### config.mk
export PLATFORM = ihp-sg13g2
export DESIGN_NAME = mul8_fsm
export DESIGN_NICKNAME = d
export VERILOG_FILES = /design/src/rtl/mul8_fsm.sv
export SDC_FILE = /design/constraint.sdc
export NUM_CORES = 1
export LEC_CHECK = 0
export ABC_CLOCK_PERIOD_IN_PS = 2500
export BUFFER_PORTS_ARGS = -buffer_cell sg13g2_buf_2
export CAP_MARGIN = 5
export CORE_MARGIN = 20
export CORE_UTILIZATION = 45
export CTS_CLUSTER_DIAMETER = 120
export CTS_CLUSTER_SIZE = 5
export DETAILED_ROUTE_END_ITERATION = 8
export HOLD_SLACK_MARGIN = 0.05
export SYNTH_ARGS = -nofsm -noshare
export SYNTH_HDL_FRONTEND = slang
export SYNTH_SLANG_ARGS = --single-unit
### constraint.sdc
create_clock -name clk -period 2.5 [get_ports clk]
set_clock_uncertainty 0.2 [all_clocks]
set_input_delay 0.25 -clock clk [delete_from_list [all_inputs] [get_ports clk]]
set_output_delay 0.25 -clock clk [all_outputs]
set_load 0.02 [all_outputs]
### src/rtl/mul8_fsm.sv
// mul8_fsm -- sequential 8x8 unsigned shift-and-add multiplier-accumulator.
//
// Computes P = A*B + C (or P = A*B when MUL_ACC_EN is not defined), one
// partial product per clock, behind a start/busy/done handshake. It rebuilds
// a dividend from quotient (A), divisor (B) and remainder (C) for the
// companion 8-bit divider.
//
// Build option:
//   MUL_ACC_EN  defined   -> accumulator starts at {8'b0, C}
//               undefined -> accumulator starts at 0; the C port is ignored
//
// Ports:
//   clk    in   1   system clock, rising edge
//   rst    in   1   synchronous, active-high reset (priority over start)
//   start  in   1   operation request, sampled only in IDLE
//   A      in   8   multiplicand, captured on the accepting edge
//   B      in   8   multiplier, captured on the accepting edge
//   C      in   8   addend, captured on the accepting edge
//   P      out  16  result register, holds until the next operation completes
//   busy   out  1   high in CALC and DONE
//   done   out  1   one-cycle pulse in DONE
module mul8_fsm (
    input  logic        clk,
    input  logic        rst,
    input  logic        start,
    input  logic [7:0]  A,
    input  logic [7:0]  B,
    input  logic [7:0]  C,
    output logic [15:0] P,
    output logic        busy,
    output logic        done
);

    localparam logic [1:0] S_IDLE = 2'd0;
    localparam logic [1:0] S_CALC = 2'd1;
    localparam logic [1:0] S_DONE = 2'd2;

    logic [1:0]  state_q, state_d;
    logic [15:0] acc_q,   acc_d;
    logic [15:0] mcand_q, mcand_d;
    logic [7:0]  mplier_q, mplier_d;
    logic [2:0]  cnt_q,   cnt_d;
    logic [15:0] p_q,     p_d;

    logic [15:0] acc_load;
    logic [15:0] sum;

`ifdef MUL_ACC_EN
    assign acc_load = {8'b0, C};
`else
    assign acc_load = '0;
    // C is deliberately unconnected in this build; this reduction drives nothing.
    logic unused_c;
    assign unused_c = ^C;
`endif

    // Accumulator after this step's conditional add; also the final result
    // when the eighth partial product is taken.
    assign sum = acc_q + (mplier_q[0] ? mcand_q : 16'h0000);

    always_comb begin
        state_d  = state_q;
        acc_d    = acc_q;
        mcand_d  = mcand_q;
        mplier_d = mplier_q;
        cnt_d    = cnt_q;
        p_d      = p_q;

        case (state_q)
            S_IDLE: begin
                if (start) begin
                    mcand_d  = {8'b0, A};
                    mplier_d = B;
                    acc_d    = acc_load;
                    cnt_d    = '0;
                    state_d  = S_CALC;
                end
            end
            S_CALC: begin
                acc_d    = sum;
                mcand_d  = mcand_q << 1;
                mplier_d = mplier_q >> 1;
                cnt_d    = cnt_q + 3'd1;
                if (cnt_q == 3'd7) begin
                    p_d     = sum;
                    state_d = S_DONE;
                end
            end
            S_DONE: begin
                state_d = S_IDLE;
            end
            default: begin
                state_d = S_IDLE;
            end
        endcase
    end

    always_ff @(posedge clk) begin
        if (rst) begin
            state_q  <= S_IDLE;
            acc_q    <= '0;
            mcand_q  <= '0;
            mplier_q <= '0;
            cnt_q    <= '0;
            p_q      <= '0;
        end else begin
            state_q  <= state_d;
            acc_q    <= acc_d;
            mcand_q  <= mcand_d;
            mplier_q <= mplier_d;
            cnt_q    <= cnt_d;
            p_q      <= p_d;
        end
    end

    assign P    = p_q;
    assign busy = (state_q != S_IDLE);
    assign done = (state_q == S_DONE);

endmodule

==> impl_metrics.toml, run 1 <==
[routing]
ant_nets = 0
route.detailed.drc = 0
wl_per_cell_um = 21.4
drt_iter0_drc = 153
drtPass1Iterations = 4
via_count = 3670
routed_wl_mm = 13.7
viasPerCell = 5.73

[synthesis]
synth_seq_area_share_pct = 40.0
yosysTopAreaCell = "dfrbpq_1"
synth_most_common_cell = "nor2_1"
synth-compound-area-share_pct = 17.0
yosys-top-cells-area = "dfrbpq_1 40%, nor2_1 8.1%, o21ai_1 5.8%, a21oi_1 4.5%, nand2_1 4.0%"
synth_top_flop_cell = "dfrbpq_1"
ys_ff_latch = 61
synthTopCellsByCount = "83 x nor2_1, 61 x dfrbpq_1, 48 x o21ai_1, 41 x nand2_1, 37 x a21oi_1"
syn-cell-area_um2 = 7460
synth_comb_area_leader = "simple AND/OR/NAND/NOR gates"
avgSynthCellArea_um2 = 14.5
yosysTopAreaCellShare_pct = 40.0
synth_mux_area_share_pct = 2.67
netlist_instances = 515
synthDistinctLibCells = 36
yosys_warnings = 1
synth_xor_area_share_pct = 5.25
synthSimpleGateAreaFrac_pct = 23.7

[clock_network]
cts_resized = 0
clockBufferDepth = 2
cts_root_buffer = "buf_4"
clk_latency_ps = 340
numCtsBuffers = 17
clock-sinks = 61
h-tree-depth = 4
cts.clk_slew.worst_paths_ps = 30
cts_tree = "done"

[sta]
tns_ps = 0
relSlewSlack_pct = 84.8
post-route-min-period_ps = 2280
setup_viol = 0
rsz0062_at_grt = "false"
slew_viol_final = 0
fmax_ghz = 0.439
worst_slew_pin_slew_ps = 381
period_share_pct = 91.1
fanout_violations = 1
setup_ws_ps = 222
hold_viol = 0

[place]
io_buffers = 36
hpwl_mm = 10.3
placed_area_um2 = 7820
place_ws_ps = 232
place_congestion = 0.503

[finish]
finalInstanceArea_um2 = 8560
syn_to_final_growth_pct = 14.7
nNetsFinal = 667
diodes = 0
drive_gt1_share_pct = 9.98

[grt]
grt_pass1_wl_mm = 22.6
track_usage_pct = 6.87
grt_max_degree = 17
grt_antenna_before_repair = 0
overflow = 0
grt_pass1_vias = 3746

[die]
core-area_um2 = 16000
start_util_pct = 46.7
io_pins = 45
fp-row-count = 33
dieHeight_um = 169
dieWidth_um = 169
tap_cells = 0
dieArea_um2 = 28500

[critical_path]
crit_fanout = 6
r2r_end = "acc_q[15]"
critPathArrivalTime_ps = 2290
worstReg2RegStart = "mcand_q[8]"
r2r_cells = 12
worstPathRequired_ps = 2510
crit_start = "mcand_q[8]"
cp-start-kind = "flop"
path_class = "reg -> reg"
r2r_setup_slack_ps = 220
endpoint_kind = "flop"

[power]
power-per-cell-area_nw_per_um2 = 269
leakage_nw = 495
peakVddDrop_mv = 2.56

[min_path]
hp-class = "in -> reg"
whs_endpoint = "mcand_q[0]"
min_from = "start"
whs_path_depth = 6

[run_status]
outcome = "complete, but fails checks"
violations = "max-fanout violations"

[job]
maxCapViolCount = 0
[where the power goes]
group / switching [mW] / internal [mW] / total [mW]
clock: 0.293 / 0.485 / 0.779
sequential: 0.0196 / 1.35 / 1.37
combinational: 0.0873 / 0.0678 / 0.155
[what timing repair did]
action | 4_1_cts | 5_1_grt
setup buffers | 0 | 4
hold endpoints to repair | 18 | 0
hold buffers | 18 | 0
setup endpoints to repair | 0 | 5
[through the flow]
| step | power [mW] | hold WS [ps] | util, % | std cells |
|---|---|---|---|---|
| floorplan | 1.49 | 88.8 | - | 575 |
| global placement | 1.51 | 88.6 | 48.9 | 599 |
| detailed placement | 1.52 | 90.2 | 48.9 | 599 |
| CTS | 2.32 | 61.2 | 53.3 | 637 |
| global route | 2.39 | 116 | 53.5 | 641 |
| finish | 2.30 | 84.5 | 53.5 | 641 |
[per-layer routing]
| metal | up-vias | routed length [µm] | global-route usage, % |
|---|---|---|---|
| Metal5 | - | 0 | 0 |
| Metal4 | 0 | 240 | 0 |
| Metal3 | 71 | 5860 | 10.4 |
| Metal2 | 1632 | 7610 | 17.9 |
| Metal1 | 1967 | - | - |
[flip-flops by register name (all words and copies together) (netlist names)]
name      cells
acc_q        16
cnt_q         3
mplier_q      8
P            16
mcand_q      16
state_q       2
[worst max-delay path, stage by stage (launching register included)]
cell	delay (ps)
dfrbpq_1	210
buf_1	140
a22oi_1	170
nor3_1	70
o21ai_1	150
and4_2	210
o21ai_1	80
a221oi_1	310
o21ai_1	120
a21o_1	170
nor2b_2	110
o21ai_1	110
a22oi_1	90
[layout by cell type (no fill, tap or decap)]
master | netlist | routed
nor2_1 | 83 | 83
dfrbpq_1 | 61 | 61
tiehi | 1 | 61
o21ai_1 | 48 | 48
nand2_1 | 41 | 41
inv_1 | 34 | 37
a21oi_1 | 37 | 37
buf_2 | 4 | 37
buf_1 | 24 | 36
nor3_1 | 24 | 24
a22oi_1 | 21 | 21
xnor2_1 | 19 | 19
dlygate4sd3_1 | 0 | 18
buf_8 | 10 | 16
a21o_1 | 13 | 13
mux2_1 | 11 | 11
nand3_1 | 10 | 10
and2_1 | 10 | 10
nand4_1 | 8 | 8
xor2_1 | 8 | 8
a221oi_1 | 6 | 6
nor2b_1 | 6 | 6
or2_1 | 4 | 4
and3_1 | 4 | 4
nand2b_1 | 4 | 4
and4_1 | 4 | 4
nor2_2 | 2 | 2
or2_2 | 2 | 2
or3_1 | 2 | 2
buf_4 | 5 | 2
nand3b_1 | 1 | 1
a21oi_2 | 1 | 1
or3_2 | 1 | 1
nor4_2 | 1 | 1
and4_2 | 1 | 1
nor2b_2 | 1 | 1
[kinds of logic (layout without fill, tap and decap cells)]
logic type             count (synthesis)  after routing
AO/OA/AOI/OAI                        126            126
XOR/XNOR                              27             27
flip-flops                            61             61
other                                  1             61
buffers and inverters                 80            146
AND/OR/NAND/NOR                      209            209
multiplexers                          11             11
[how the worst max path moves through the flow]
stage                      to  slack, ps
floorplan           acc_q[15]        550
global placement    acc_q[15]        280
detailed placement  acc_q[15]        230
CTS                 acc_q[15]        210
global route        acc_q[15]         10
finish              acc_q[15]        220
[layout make-up]
type                            instances  area [µm²]
Sequential cell                        61        2990
Clock buffer                           17         392
Inverter                               34         185
Fill cell                             965        7430
Timing Repair Buffer                   92         905
Multi-Input combinational cell        373        3630
Clock inverter                          3        16.3
Tie cell                               61         443
(Power assumes the default switching activity.)
==> inputs of run 2 (changes only) <==
ABC_CLOCK_PERIOD_IN_PS = unset   (was 2500)
CORE_UTILIZATION = 44   (was 45)
==> run 2 against run 1 <==
Critical path type unchanged. Sequential cell count stayed put. Die area is 1.7% higher. Sequential power hardly changed. The run still ends with max-fanout violations unresolved. Largest power group unchanged. Critical endpoint unchanged.
==> impl_metrics.toml, run 2 (synthesis results as in run 1) <==
[finish]
post-route-util_pct = 52.8
nNetsFinal = 665
syn_to_final_growth_pct = 14.4
drive_gt1_share_pct = 10.6
most-common-layout-cells = "82 x nor2_1, 61 x dfrbpq_1, 61 x tiehi"
nFillCells = 964
final_common_cell = "nor2_1"
diodes = 0
finalInstanceArea_um2 = 8540

[grt]
grt_max_degree = 17
overflow = 0
grt_pass1_wl_mm = 21.8
track_usage_pct = 6.55
grt_antenna_before_repair = 0
grt_pass1_vias = 3652

[clock_network]
numCtsBuffers = 17
cts_root_buffer = "buf_4"
cts.clk_slew.worst_paths_ps = 30
clk_latency_ps = 340
h-tree-depth = 4
clockBufferDepth = 2
clock-sinks = 61
cts_tree = "done"

[critical_path]
slowest_delay_ps = 290
critPathArrivalTime_ps = 2290
endpoint_kind = "flop"
cp-start-kind = "flop"
cpMaxStageDelayCell = "a221oi_1"
worst_path_most_repeated_cell = "o21ai_1"
r2r_setup_slack_ps = 210
worstPathRequired_ps = 2500
crit_chain = "buf_2 -> a22oi_1 -> buf_2 -> nor4_2 -> o21ai_1 -> and4_2 -> o21ai_1 -> a221oi_1 -> buf_1 -> o21ai_1 -> a21oi_1 -> or2_2 -> o21ai_1 -> a22oi_1"
crit_fanout = 6
path_class = "reg -> reg"

[place]
placed_area_um2 = 7810
hpwl_mm = 10.1
io_buffers = 36
place_congestion = 0.499

[sta]
hold_viol = 0
fmax_ghz = 0.437
holdWs_ps = 90.1
fanout_violations = 1
rsz0062_at_grt = "false"
worst_slew_pin_slew_ps = 404
slew_viol_final = 0
setup_viol = 0
tns_ps = 0
relSlewSlack_pct = 83.9
post-route-min-period_ps = 2290
period_share_pct = 91.6

[power]
swShare_pct = 17.0
power.internal_mw = 1.90
clkPwrFrac_pct = 33.5
power_frac_seq_pct = 59.7
peakVddDrop_mv = 4.03
power-per-cell-area_nw_per_um2 = 269
p_comb_share_pct = 6.7
power_switching_uw = 390
leakage_nw = 511

[die]
dieHeight_um = 170
io_pins = 45
start_util_pct = 46.2
dieWidth_um = 170
tap_cells = 0
core-area_um2 = 16200
dieArea_um2 = 29000
fp-row-count = 33

[routing]
ant_nets = 0
via_count = 3627
drtPass1Iterations = 4
wl_per_cell_um = 20.7
drt_iter0_drc = 141
routed_wl_mm = 13.2
viasPerCell = 5.68
route.detailed.drc = 0

[min_path]
hp-class = "in -> reg"

[run_status]
outcome = "complete, but fails checks"
violations = "max-fanout violations"

[job]
maxCapViolCount = 0
## run 2: cell types whose count changed in the layout (fill, tap and decap cells not counted), sizes merged
| cell | change |
|---|---|
| buf | -1 |
| dlygate4sd3 | -1 |
## run 2: power by group through the flow
stage / sequential [mW] / clock, mW / combinational (mW)
final: 1.37 / 0.769 / 0.155
after global routing: 1.37 / 0.827 / 0.174
after CTS: 1.37 / 0.785 / 0.153
after detailed placement: 1.38 / 0 / 0.136
after global placement: 1.38 / 0 / 0.133
after floorplan: 1.37 / 0 / 0.119
## run 2: final cells by class
type                       instances  area (µm²)  area share (%)
multi-input combinational        373        3630            42.5
sequential                        61        2990            35.0
timing repair buffer              90         882            10.3
tie                               61         443            5.19
clock buffer                      17         392            4.59
inverter                          34         185            2.17
clock inverter                     3        16.3           0.191
## run 2: worst paths after layout
check	depth (start not counted)	from	to
max reg2reg	14	mcand_q[8]	acc_q[15]
min	6	start	mplier_q[7]
max	14	mcand_q[8]	acc_q[15]
min reg2reg	2	P[10]	P[10]
## run 2: per-layer routing
layer,global-route usage [%],routed length [µm],vias to the layer above
Metal4,0,364,0
Metal2,16.9,7210,1595
Metal5,0,0,-
Metal3,10.1,5630,71
Metal1,-,-,1961
## run 2: worst max-delay path: cells and delay by family, from the launching register on
family                 cells  cell delay, ps
DFF                        1             220
and+or+nand+nor            3             390
buffers and inverters      3             390
AOI/OAI and AO/OA          8             960
## run 2: timing repair
action	in CTS	in global routing
hold endpoints to repair	20	0
gates resized for setup	0	2
setup endpoints to repair	0	2
hold buffers	17	0
setup buffers	0	4
## run 2: stage by stage
stage	worst slack [ps]	instances	total power, mW
global placement	215	598	1.51
floorplan	550	575	1.49
CTS	170	635	2.31
finish	209	639	2.29
detailed placement	195	598	1.52
global route	0.185	639	2.37
